File: src/rtl/fir_pkg.sv
// Shared constants, coefficient table and FSM state type for the FIR MAC sequencer.
// The coefficient set is a symmetric 9-tap lowpass whose taps sum to 256.
package fir_pkg;

   localparam int FIR_ORDER  = 8;
   localparam int FIR_TAPS   = FIR_ORDER + 1;
   localparam int COEF_WIDTH = 8;

   localparam logic [COEF_WIDTH-1:0] FIR_COEF [FIR_TAPS] = '{
      8'd7, 8'd17, 8'd32, 8'd46, 8'd52, 8'd46, 8'd32, 8'd17, 8'd7
   };

   typedef enum logic [1:0] {
      IDLE = 2'd0,
      ACC  = 2'd1,
      OUT  = 2'd2
   } fir_state_t;

   // Circular-buffer slot of x[n-k], given the write pointer already advanced
   // past the newest sample: (wp - 1 - k) mod 9, kept non-negative by adding 9.
   function automatic logic [3:0] tap_index(input logic [3:0] wp, input logic [3:0] k);
      logic [4:0] s;
      s = 5'(wp) + 5'd8 - 5'(k);
      return (s >= 5'd9) ? 4'(s - 5'd9) : 4'(s);
   endfunction

endpackage

File: src/rtl/fir_mac.sv
// Single shared multiply-accumulate unit: acc <= acc + coef*sample when enabled.
// clear has priority over enable so a new sample starts from zero.
module fir_mac
   import fir_pkg::*;
#(
   parameter int SAMPLE_WIDTH = 10,
   parameter int ACC_WIDTH    = 22
) (
   input  logic                  clk_in,
   input  logic                  rst_in,
   input  logic                  clear,
   input  logic                  enable,
   input  logic [COEF_WIDTH-1:0] coef,
   input  logic [SAMPLE_WIDTH-1:0] sample,
   output logic [ACC_WIDTH-1:0]  acc
);

   logic [ACC_WIDTH-1:0] prod;

   assign prod = ACC_WIDTH'(coef) * ACC_WIDTH'(sample);

   // Accumulator register
   always_ff @(posedge clk_in) begin
      if (rst_in || clear)
         acc <= '0;
      else if (enable)
         acc <= acc + prod;
   end

endmodule

File: src/rtl/fir_mac_sequencer.sv
// 9-tap lowpass FIR with one time-multiplexed multiplier.
// A sample is accepted in IDLE, nine ACC cycles walk the taps, and the result
// is held in OUT until the downstream handshake completes.
// Build option: define FIR_MAC_ROUND_EN to output (acc+128)>>8 (unity DC gain,
// round-half-up) instead of the raw accumulator.
module fir_mac_sequencer
   import fir_pkg::*;
#(
   parameter int INPUT_DATA_WIDTH  = 10,
   parameter int OUTPUT_DATA_WIDTH = 2*INPUT_DATA_WIDTH+2
) (
   input  logic                         clk_in,
   input  logic                         rst_in,
   input  logic                         s_valid,
   output logic                         s_ready,
   input  logic [INPUT_DATA_WIDTH-1:0]  s_data,
   output logic                         m_valid,
   input  logic                         m_ready,
   output logic [OUTPUT_DATA_WIDTH-1:0] m_data,
   output logic                         busy
);

   fir_state_t state, state_nxt;

   logic [INPUT_DATA_WIDTH-1:0]  smp_buf [FIR_TAPS];
   logic [3:0]                   wp;
   logic [3:0]                   k;
   logic [3:0]                   rd_idx;
   logic                         accept;
   logic                         mac_en;
   logic [OUTPUT_DATA_WIDTH-1:0] acc;
   logic [OUTPUT_DATA_WIDTH-1:0] result;

   // State register
   always_ff @(posedge clk_in) begin
      if (rst_in)
         state <= IDLE;
      else
         state <= state_nxt;
   end

   // Next state and handshake outputs; everything forced quiet while in reset
   always_comb begin
      state_nxt = state;
      s_ready   = 1'b0;
      m_valid   = 1'b0;
      busy      = 1'b0;
      accept    = 1'b0;
      mac_en    = 1'b0;
      case (state)
         IDLE: begin
            s_ready = 1'b1;
            accept  = s_valid;
            if (s_valid)
               state_nxt = ACC;
         end
         ACC: begin
            busy   = 1'b1;
            mac_en = 1'b1;
            if (k == 4'(FIR_ORDER))
               state_nxt = OUT;
         end
         OUT: begin
            busy    = 1'b1;
            m_valid = 1'b1;
            if (m_ready)
               state_nxt = IDLE;
         end
         default: state_nxt = IDLE;
      endcase
      if (rst_in) begin
         s_ready = 1'b0;
         m_valid = 1'b0;
         busy    = 1'b0;
         accept  = 1'b0;
         mac_en  = 1'b0;
      end
   end

   // Sample buffer, write pointer and tap index
   always_ff @(posedge clk_in) begin
      if (rst_in) begin
         for (int i = 0; i < FIR_TAPS; i++)
            smp_buf[i] <= '0;
         wp <= '0;
         k  <= '0;
      end else if (accept) begin
         smp_buf[wp] <= s_data;
         wp          <= (wp == 4'(FIR_ORDER)) ? 4'd0 : wp + 4'd1;
         k           <= '0;
      end else if (mac_en && (k != 4'(FIR_ORDER))) begin
         k <= k + 4'd1;
      end
   end

   assign rd_idx = tap_index(wp, k);

   fir_mac #(
      .SAMPLE_WIDTH (INPUT_DATA_WIDTH),
      .ACC_WIDTH    (OUTPUT_DATA_WIDTH)
   ) u_mac (
      .clk_in (clk_in),
      .rst_in (rst_in),
      .clear  (accept),
      .enable (mac_en),
      .coef   (FIR_COEF[k]),
      .sample (smp_buf[rd_idx]),
      .acc    (acc)
   );

`ifdef FIR_MAC_ROUND_EN
   logic [OUTPUT_DATA_WIDTH:0] acc_rnd;

   // One spare bit so the rounding constant cannot wrap
   assign acc_rnd = {1'b0, acc} + (OUTPUT_DATA_WIDTH+1)'(128);
   assign result  = OUTPUT_DATA_WIDTH'(acc_rnd >> 8);
`else
   assign result  = acc;
`endif

   // The accumulator is frozen in OUT, so the result is stable while waiting
   assign m_data = rst_in ? '0 : result;

endmodule

File: config.mk
export PLATFORM = ihp-sg13g2
export DESIGN_NAME = fir_mac_sequencer
export DESIGN_NICKNAME = d
export VERILOG_FILES = /design/src/rtl/fir_pkg.sv /design/src/rtl/fir_mac.sv /design/src/rtl/fir_mac_sequencer.sv
export SDC_FILE = /design/constraint.sdc
export NUM_CORES = 1
export LEC_CHECK = 0
export ABC_AREA = 1
export BUFFER_PORTS_ARGS = -buffer_cell sg13g2_buf_2
export CORE_MARGIN = 22
export CORE_UTILIZATION = 60
export DETAILED_ROUTE_END_ITERATION = 8
export PLACE_DENSITY = 0.88
export SYNTH_ARGS = -nofsm -noshare
export SYNTH_HDL_FRONTEND = slang
export SYNTH_HIERARCHICAL = 1
export SYNTH_SLANG_ARGS = --single-unit
File: constraint.sdc
create_clock -name clk_in -period 5.15 [get_ports clk_in]
set_input_delay 1.03 -clock clk_in [delete_from_list [all_inputs] [get_ports clk_in]]
set_output_delay 1.03 -clock clk_in [all_outputs]
set_load 0.03 [all_outputs]
# ---- Word level (Yosys, flattened, before mapping)
# Memory sizes are Yosys's and may differ from the RTL's.
# Cells that the tools add are included.
dict set report totals {
  word_cells 58
  output_inout_bits 25
  ramBits 90
  mem_count 2
  input_bits 14
  regBits 32
  romBits 128
}
dict set report op_classes {
  reduce_logical 7
  n_lt_le_gt_ge 2
  add_sub_neg 6
  n_mul 1
  muxes 27
  bitwise 1
  eq_ne 8
}
# memory words word_bits read_ports rd_ports_with_merged_regs wr line_no
set memory_table {}
lappend memory_table {{(name not given)} 16 8 1 0 0 fir_mac_sequencer.sv:106} ;# .coef (FIR_COEF[k]),
lappend memory_table {smp_buf 9 10 1 0 9 fir_mac_sequencer.sv:25} ;# logic [INPUT_DATA_WIDTH-1:0] smp_buf [FIR_TAPS];
# cell n
set ops {}
lappend ops {{22-bit by 18-bit adder with 22-bit output} 1}
lappend ops {{22-bit 2-to-1 mux} 1}
lappend ops {{8-bit by 10-bit multiplier with 18-bit output} 1}
lappend ops {{1-bit 2-to-1 mux} 16}
lappend ops {{8-bit 2-to-1 mux} 2}
lappend ops {{4-bit 2-to-1 mux} 3}
lappend ops {{10-bit 2-to-1 mux} 1}
lappend ops {{10-bit OR reduction} 1}
lappend ops {{4-bit by 1-bit adder with 4-bit output (second input constant)} 2}
lappend ops {{4-bit == test (second input constant)} 2}
lappend ops {{2-bit 2-to-1 mux} 3}
lappend ops {{2-bit != test (second input constant)} 3}
lappend ops {{2-bit case mux with 3 select lines} 1}
lappend ops {{4-bit by 4-bit adder with 5-bit output (second input constant)} 1}
lappend ops {{5-bit by 4-bit >= comparator with 1-bit output (second input constant)} 1}
lappend ops {{5-bit >= comparator (second input constant)} 1}
lappend ops {{4-bit NOT with 5-bit output} 1}
lappend ops {{5-bit by 4-bit subtractor with 5-bit output} 1}
lappend ops {{4-bit != test (second input constant)} 1}
lappend ops {{2-bit OR reduction} 2}
lappend ops {{4-bit subtractor (second input constant)} 1}
lappend ops {{3-bit AND reduction} 1}
lappend ops {{2-bit by 1-bit == test with 1-bit output (second input constant)} 1}
lappend ops {{2-bit == test (second input constant)} 1}
lappend ops {{3 further kinds} 3}

# ---- Longest topological paths before layout
# Gate-level depths: netlist of run 1.
dict set report depth {
  ltp_word 8
  ltp_mapped 54
}

# ---- By module
# The synthesis of run 1 kept the hierarchy.
# mod seq_area_each_um2 n_inst cells_each area_each_um2
set modules_own_cells {}
lappend modules_own_cells {fir_mac_sequencer 8328.1 1 1094 17407.4}
lappend modules_own_cells {fir_mac 1077.8 1 794 8465.7}

# ---- Worst setup path before layout of run 1
# Ideal clock, no wire load.
dict set report synth_timing {
  path_kind {register to register}
  start {reg wp[2]}
  end {reg u_mac.acc[21]}
  arrival_time_ps 3536
  required_time_ps 5030
  n_path_buf 5
  setup_slack_ps 1494
  synth_period_minus_slack_ps 3656
  path_stages_with_launch 44
  cell_sequence {dfrbpq_1 > buf_16 > xnor2_1 > inv_2 > xnor2_1 > nand2_1 > nand2_2 > nand3_1 > nand2_2 > buf_8 > nand2_2 > buf_16 > buf_16 > nand2b_2 > nand3_1 > nand3_1 > nand3_1 > nand2_1 > [... 8 more ...] > nand2_2 > nand2_1 > nand2_2 > nand2_1 > xnor2_1 > nand4_1 > nand2_2 > nand2_2 > nand2_2 > nand3_1 > nand2_2 > nand2_2 > nand2_2 > nand3_1 > nand2_2 > nand3_1 > nand2b_2 > nor2b_2}
}
dict set report synth_between {
  elab_chain_len 7
  word_cells_on_any_way 8
  classes_between {4 x add/sub; 1 x mul; 1 x order compare; 1 x mux; 1 x memory}
}
# item line_no
set synth_rtl {}
lappend synth_rtl {{start, declared} fir_mac_sequencer.sv:26} ;# logic [3:0] wp;
lappend synth_rtl {{start signal, assigned} fir_mac_sequencer.sv:89} ;# wp <= (wp == 4'(FIR_ORDER)) ? 4'd0 : wp + 4'd1;
lappend synth_rtl {{4-bit by 4-bit adder with 5-bit output *} fir_pkg.sv:23} ;# s = 5'(wp) + 5'd8 - 5'(k);
lappend synth_rtl {{5-bit by 4-bit subtractor with 5-bit output *} fir_pkg.sv:23}
lappend synth_rtl {{4-bit subtractor or 5-bit by 4-bit >= comparator with 1-bit output (tied branches)} fir_pkg.sv:24} ;# return (s >= 5'd9) ? 4'(s - 5'd9) : 4'(s);
lappend synth_rtl {{4-bit 2-to-1 mux *} fir_pkg.sv:24}
lappend synth_rtl {{memory 9 x 10 bit *} --}
lappend synth_rtl {{8-bit by 10-bit multiplier with 18-bit output *} fir_mac.sv:20} ;# assign prod = ACC_WIDTH'(coef) * ACC_WIDTH'(sample);
lappend synth_rtl {{22-bit by 18-bit adder with 22-bit output *} fir_mac.sv:27} ;# acc <= acc + prod;
lappend synth_rtl {{end signal, assigned} fir_mac.sv:27}
lappend synth_rtl {{end, declared} fir_mac.sv:15} ;# output logic [ACC_WIDTH-1:0] acc
# Every way passes the cells marked *; elsewhere a longest branch is shown, timed or not.
# A chain may end at the register's enable or synchronous reset.

# ---- Final worst setup path of run 1
dict set report layout_timing {
  start {reg wp[3]}
  end {reg u_mac.acc[21]}
}
# Same word-level chain as after synthesis.

==> results.py, run 1 <==
metrics = {
    "outcome": {
        "status": "finished, violations left",
        "violations": "fanout limit",
    },
    "worst_setup_path": {
        "crit_slowest_cell": "dfrbpq_1",
        "worst_setup_path_end_kind": "flop",
        "critPathKind": "reg -> reg",
        "reg2reg_slack_ps": 400,
        "crit_start": "wp[3]",
        "r2r_cells": 41,
        "critPathMaxStageDelay_ps": 270,
        "r2r_end": "u_mac/acc[21]",
        "crit_top_cell": "nand2_2",
        "worstReg2RegStart": "wp[3]",
        "cp_max_fo": 7,
        "critPathArrivalTime_ps": 5000,
        "critPathRequiredTime_ps": 5400,
        "start_kind": "flop",
    },
    "placed_design": {
        "preCtsSetupSlack_ps": 241,
        "port-buffer-count": 38,
        "place.gp.congestion": 0.517,
        "dp_hpwl_mm": 40.3,
    },
    "floorplan": {
        "core_mm2": 0.0423,
        "dieArea_mm2": 0.0633,
        "fp.dieW_um": 252,
        "die-height_um": 252,
        "start_util": 0.611,
        "tap_cells": 0,
        "rows": 54,
        "io_pins": 39,
    },
    "clock_tree": {
        "cts_sinks": 192,
        "clockBufferDepth": 3,
        "clkSlewWorstSetupHoldPaths_ps": 30,
        "h-tree-depth": 5,
        "cts_tree": "built",
        "clock_latency_ps": 380,
        "cts_root_buffer": "buf_8",
        "cts_made_buffers": 49,
    },
    "timing": {
        "max_freq_mhz": 211,
        "setup_ws_ps": 403,
        "finalCriticalPeriod_ps": 4750,
        "setup_viol": 0,
        "tightest_slew_ps": 429,
        "drv_slew": 0,
        "hold_viol": 0,
        "relSlewSlack": 0.829,
        "fin_crit_sh": 0.922,
        "clock_skew_ps": 8.67,
        "drv_fanout": 1,
    },
    "global_routing": {
        "grt_remaining_overflow": 0,
        "grt_pass1_wl_mm": 82.6,
        "grt_pass1_vias": 12600,
        "grt_usage": 0.110,
        "grt_max_degree": 17,
        "antenna_found_initial": 0,
    },
    "detailed_routing": {
        "postRouteAntennaNets": 0,
        "wirelength_mm": 52.9,
        "wire_per_inst_um": 24.0,
        "drc": 0,
        "vias": 13600,
        "drt_iter0_markers": 986,
        "drt_pass1_iterations": 5,
        "vias_per_cell": 6.17,
    },
    "final_layout": {
        "num_antenna_cells": 0,
        "drive_gt1_frac": 0.135,
        "fin_util": 0.674,
        "area_growth_pct": 10.3,
        "nets": 2221,
        "nFillCells": 2085,
    },
    "yosys": {
        "synth_common_cells": "363 x nand2_1, 214 x nand3_1, 208 x o21ai_1",
        "avgSynthCellArea_um2": 13.7,
        "netlist_top_cells_area": "dfrbpq_1 36%, nand2_1 10%, nand3_1 7.5%, o21ai_1 7.3%, xnor2_1 5.5%",
        "ys_ff_latch": 192,
        "synth.most_common_cell": "nand2_1",
        "ys_seq_area_frac": 0.364,
        "ys.flop_type": "dfrbpq_1",
        "yosys_warnings": 4,
        "synth_cells": 1888,
        "synth_top_area_frac": 0.364,
        "yosys.cell_types.count": 36,
        "yosys.area.top_type": "dfrbpq_1",
        "syn_area_mm2": 0.0259,
    },
    "min_path": {
        "hold_start": "smp_buf[9][6]",
        "holdPathStages": 2,
        "whs_endpoint": "smp_buf[9][6]",
        "worstHoldPathType": "reg -> reg",
    },
    "job": {
        "cap_violations": 0,
    },
    "power_and_ir_drop": {
        "pwr-share-clk": 0.160,
        "powerDensity_mw_per_mm2": 306,
        "power.switching_mw": 3.72,
        "fin_total_pwr_mw": 8.72,
        "swShare": 0.427,
        "p_int_mw": 5.00,
        "leakagePower_nw": 1030,
        "power.share.combinational": 0.598,
        "seq_power_share": 0.241,
        "worst_ir_drop_vdd_v": 0.0106,
    },
}
placed cells by master (no fill, tap or decap), drive strengths merged, types with 8 or more instances in the layout:
master	Yosys	final
a21oi	78	78
nand3b	70	70
nor3	14	14
nand2b	102	102
nor2b	42	42
buf	121	247
a22oi	8	8
inv	153	153
dfrbpq	192	192
nand3	214	214
o21ai	208	208
tiehi	2	192
xnor2	98	98
xor2	38	38
nor2	91	91
nand2	438	438
cells by family after synthesis:
kind of cell | share of synthesized area
simple gates | 0.348
compound gates | 0.107
buf+inv | 0.104
flops | 0.364
xor+xnor | 0.0763
other cells | 0.000842
metrics by stage:
stage / std cells / hold WS [ps] / TNS, ps / cell area, µm²
floorplan: 2079 / 266 / 0 / 27300
global placement: 2134 / 275 / 0 / 26800
detailed placement: 2134 / 279 / 0 / 26800
CTS: 2183 / 287 / 0 / 28300
global route: 2205 / 302 / -21.6 / 28500
finish: 2205 / 287 / 0 / 28500
power by group through the flow:
stage	sequential [mW]	combinational [mW]	clock (mW)
5_1_grt	2.11	5.76	1.46
2_1_floorplan	2.11	4.43	0
3_5_place_dp	2.12	4.96	0
4_1_cts	2.10	5.00	1.40
6_report	2.10	5.22	1.40
3_3_place_gp	2.12	4.75	0
worst max-delay path by stage:
stage / end / slack (ps) / cells past startpoint
2_1_floorplan: u_mac/acc[21] / 1490 / 43
3_3_place_gp: u_mac/acc[21] / 500 / 41
3_5_place_dp: u_mac/acc[21] / 240 / 41
4_1_cts: u_mac/acc[21] / 190 / 38
5_1_grt: u_mac/acc[21] / -20 / 41
6_report: u_mac/acc[21] / 400 / 41
final cells by class:
| cell class | count | area, µm² | area share |
|---|---|---|---|
| multi-input combinational | 1419 | 13800 | 0.483 |
| sequential | 192 | 9410 | 0.329 |
| timing repair buffer | 198 | 1570 | 0.0549 |
| tie | 194 | 1410 | 0.0493 |
| inverter | 153 | 878 | 0.0308 |
| clock buffer | 49 | 1500 | 0.0527 |
state kept, by name (all words and copies together), names as in the netlist:
signal	flops
k	4
smp_buf	160
u_mac/acc	22
wp	4
state	2
critical path, delay by kind of cell, from the launching register on:
| kind | cells | cell delay [ps] |
|---|---|---|
| buf+inv | 4 | 640 |
| xor+xnor | 5 | 820 |
| flops | 1 | 270 |
| compound gates | 4 | 570 |
| simple gates | 28 | 2330 |
per-layer routing:
layer | up-vias | global-route usage | wire, µm
Metal5 | - | 0 | 92
Metal4 | 11 | 0.00978 | 5190
Metal3 | 771 | 0.154 | 20500
Metal2 | 6127 | 0.294 | 27200
Metal1 | 6700 | - | -
what timing repair did:
action / in CTS / in global routing
setup endpoints to repair: 0 / 8
hold buffers: 0 / 0
resized for setup: 0 / 15
setup buffers: 0 / 22
No activity file was read; power rests on OpenSTA's default activity.
==> inputs of run 2 (changes only) <==
--- a/config.mk
+++ b/config.mk
@@ -9,7 +9,9 @@
 export BUFFER_PORTS_ARGS = -buffer_cell sg13g2_buf_2
 export CORE_MARGIN = 22
 export CORE_UTILIZATION = 60
+export CTS_CLUSTER_SIZE = 8
 export DETAILED_ROUTE_END_ITERATION = 8
+export GPL_TIMING_DRIVEN = 0
 export PLACE_DENSITY = 0.88
 export SYNTH_ARGS = -nofsm -noshare
 export SYNTH_HDL_FRONTEND = slang
==> results.py, run 2 (synthesis gave the netlist of run 1 again) <==
metrics = {
    "clock_tree": {
        "clkSlewWorstSetupHoldPaths_ps": 30,
        "cts_made_buffers": 49,
        "cts_sinks": 192,
        "cts_tree": "built",
        "cts_root_buffer": "buf_8",
        "clockBufferDepth": 3,
        "h-tree-depth": 5,
        "clock_latency_ps": 380,
    },
    "detailed_routing": {
        "postRouteAntennaNets": 0,
        "drt_pass1_iterations": 6,
        "drc": 0,
        "vias": 14100,
        "wire_per_inst_um": 26.0,
        "vias_per_cell": 6.20,
        "wirelength_mm": 59.0,
        "drt_iter0_markers": 1109,
    },
    "placed_design": {
        "dp_hpwl_mm": 45.6,
        "place.gp.congestion": 0.532,
        "port-buffer-count": 38,
    },
    "global_routing": {
        "grt_max_degree": 17,
        "grt_remaining_overflow": 0,
        "grt_pass1_wl_mm": 90.7,
        "grt_pass1_vias": 13300,
        "grt_usage": 0.124,
        "antenna_found_initial": 0,
    },
    "worst_setup_path": {
        "crit_family": "simple AND/OR/NAND/NOR gates",
        "crit_start": "k[3]",
        "worst_setup_path_end_kind": "flop",
        "worstReg2RegStart": "k[3]",
        "worst-path-buf-inv": 9,
        "crit_slowest_cell": "nand3_1",
        "critPathKind": "reg -> reg",
        "start_kind": "flop",
        "critPathRequiredTime_ps": 5390,
        "cp_max_fo": 8,
        "crit_top_cell": "nand2_2",
        "critPathArrivalTime_ps": 5030,
        "critPathMaxStageDelay_ps": 210,
    },
    "floorplan": {
        "dieArea_mm2": 0.0633,
        "start_util": 0.611,
        "core_mm2": 0.0423,
        "die-height_um": 252,
        "tap_cells": 0,
        "io_pins": 39,
        "rows": 54,
        "fp.dieW_um": 252,
    },
    "final_layout": {
        "final_common_cell": "nand2_1",
        "num_antenna_cells": 0,
        "fin_util": 0.708,
        "area_growth_pct": 15.8,
        "nFillCells": 1939,
        "final_cell_mix": "359 x nand2_1, 214 x nand3_1, 208 x o21ai_1",
        "nets": 2289,
        "drive_gt1_frac": 0.158,
        "regMostFlops": "smp_buf",
        "largestRegisters": "smp_buf x160, u_mac/acc x22",
        "regArea_mm2": 0.00941,
        "largest_reg_flops": 160,
        "multi_input_area_mm2": 0.0138,
    },
    "timing": {
        "max_freq_mhz": 209,
        "hold_viol": 0,
        "relSlewSlack": 0.819,
        "tightest_slew_ps": 453,
        "fin_crit_sh": 0.929,
        "clock_skew_ps": 22.1,
        "drv_slew": 0,
        "drv_fanout": 1,
        "setup_viol": 0,
        "finalCriticalPeriod_ps": 4780,
    },
    "power_and_ir_drop": {
        "power.share.combinational": 0.617,
        "power.switching_mw": 3.88,
        "p_int_mw": 5.28,
        "swShare": 0.423,
        "worst_ir_drop_vdd_v": 0.0117,
        "leakagePower_nw": 989,
        "powerDensity_mw_per_mm2": 306,
        "fin_total_pwr_mw": 9.17,
        "seq_power_share": 0.229,
        "pwr-share-clk": 0.154,
    },
    "job": {
        "cap_violations": 0,
    },
    "outcome": {
        "violations": "fanout limit",
        "status": "finished, violations left",
    },
    "min_path": {
        "worstHoldPathType": "reg -> reg",
        "hold_start": "smp_buf[4][7]",
    },
}
==> run 2: power groups by stage <==
stage | logic [mW] | clock network (mW) | registers (mW)
global route | 6.19 | 1.47 | 2.10
detailed placement | 5.44 | 0 | 2.12
CTS | 5.48 | 1.41 | 2.10
floorplan | 4.43 | 0 | 2.11
finish | 5.66 | 1.41 | 2.10
global placement | 5.11 | 0 | 2.11
==> run 2: worst paths after layout <==
check	end	slack, ps	cells after the start
min reg2reg	smp_buf[4][7]	290	2
max	u_mac/acc[21]	370	47
min	smp_buf[4][7]	290	2
max reg2reg	u_mac/acc[21]	370	47
==> run 2: stage by stage <==
step / setup slack (ps) / hold WS [ps] / setup TNS, ps / instances / instance area, µm²
floorplan: 1490 / 266 / 0 / 2079 / 27300
global placement: 826 / 275 / 0 / 2117 / 27600
detailed placement: 111 / 279 / 0 / 2216 / 28300
CTS: 43.3 / 288 / 0 / 2265 / 29800
global route: -12.1 / 301 / -12.1 / 2273 / 30000
finish: 366 / 287 / 0 / 2273 / 30000
==> run 2: area by class of cell <==
| type | count | area share |
|---|---|---|
| Buffer | 121 | 0.0608 |
| Sequential cell | 192 | 0.314 |
| Multi-Input combinational cell | 1419 | 0.460 |
| Timing Repair Buffer | 145 | 0.0390 |
| Clock buffer | 49 | 0.0502 |
| Tie cell | 194 | 0.0470 |
| Inverter | 153 | 0.0293 |
==> run 2: worst register-to-register path: cells and delay by family (launching register included) <==
family / cells / stage delay [ps]
flip-flops: 1 / 180
AO/OA/AOI/OAI: 2 / 290
XOR/XNOR: 4 / 660
AND/OR/NAND/NOR: 32 / 2640
buffers and inverters: 9 / 900
==> run 2: metal layers <==
layer	vias up	wire, µm	GRT usage
Metal5	-	85	0.0000553
Metal4	18	6220	0.0198
Metal3	776	22600	0.169
Metal2	6471	30100	0.326
Metal1	6830	-	-
==> run 2: timing repair <==
action,in CTS,in global routing
setup endpoints to repair,0,8
hold buffers,0,0
setup buffers,0,8
resized for setup,0,22
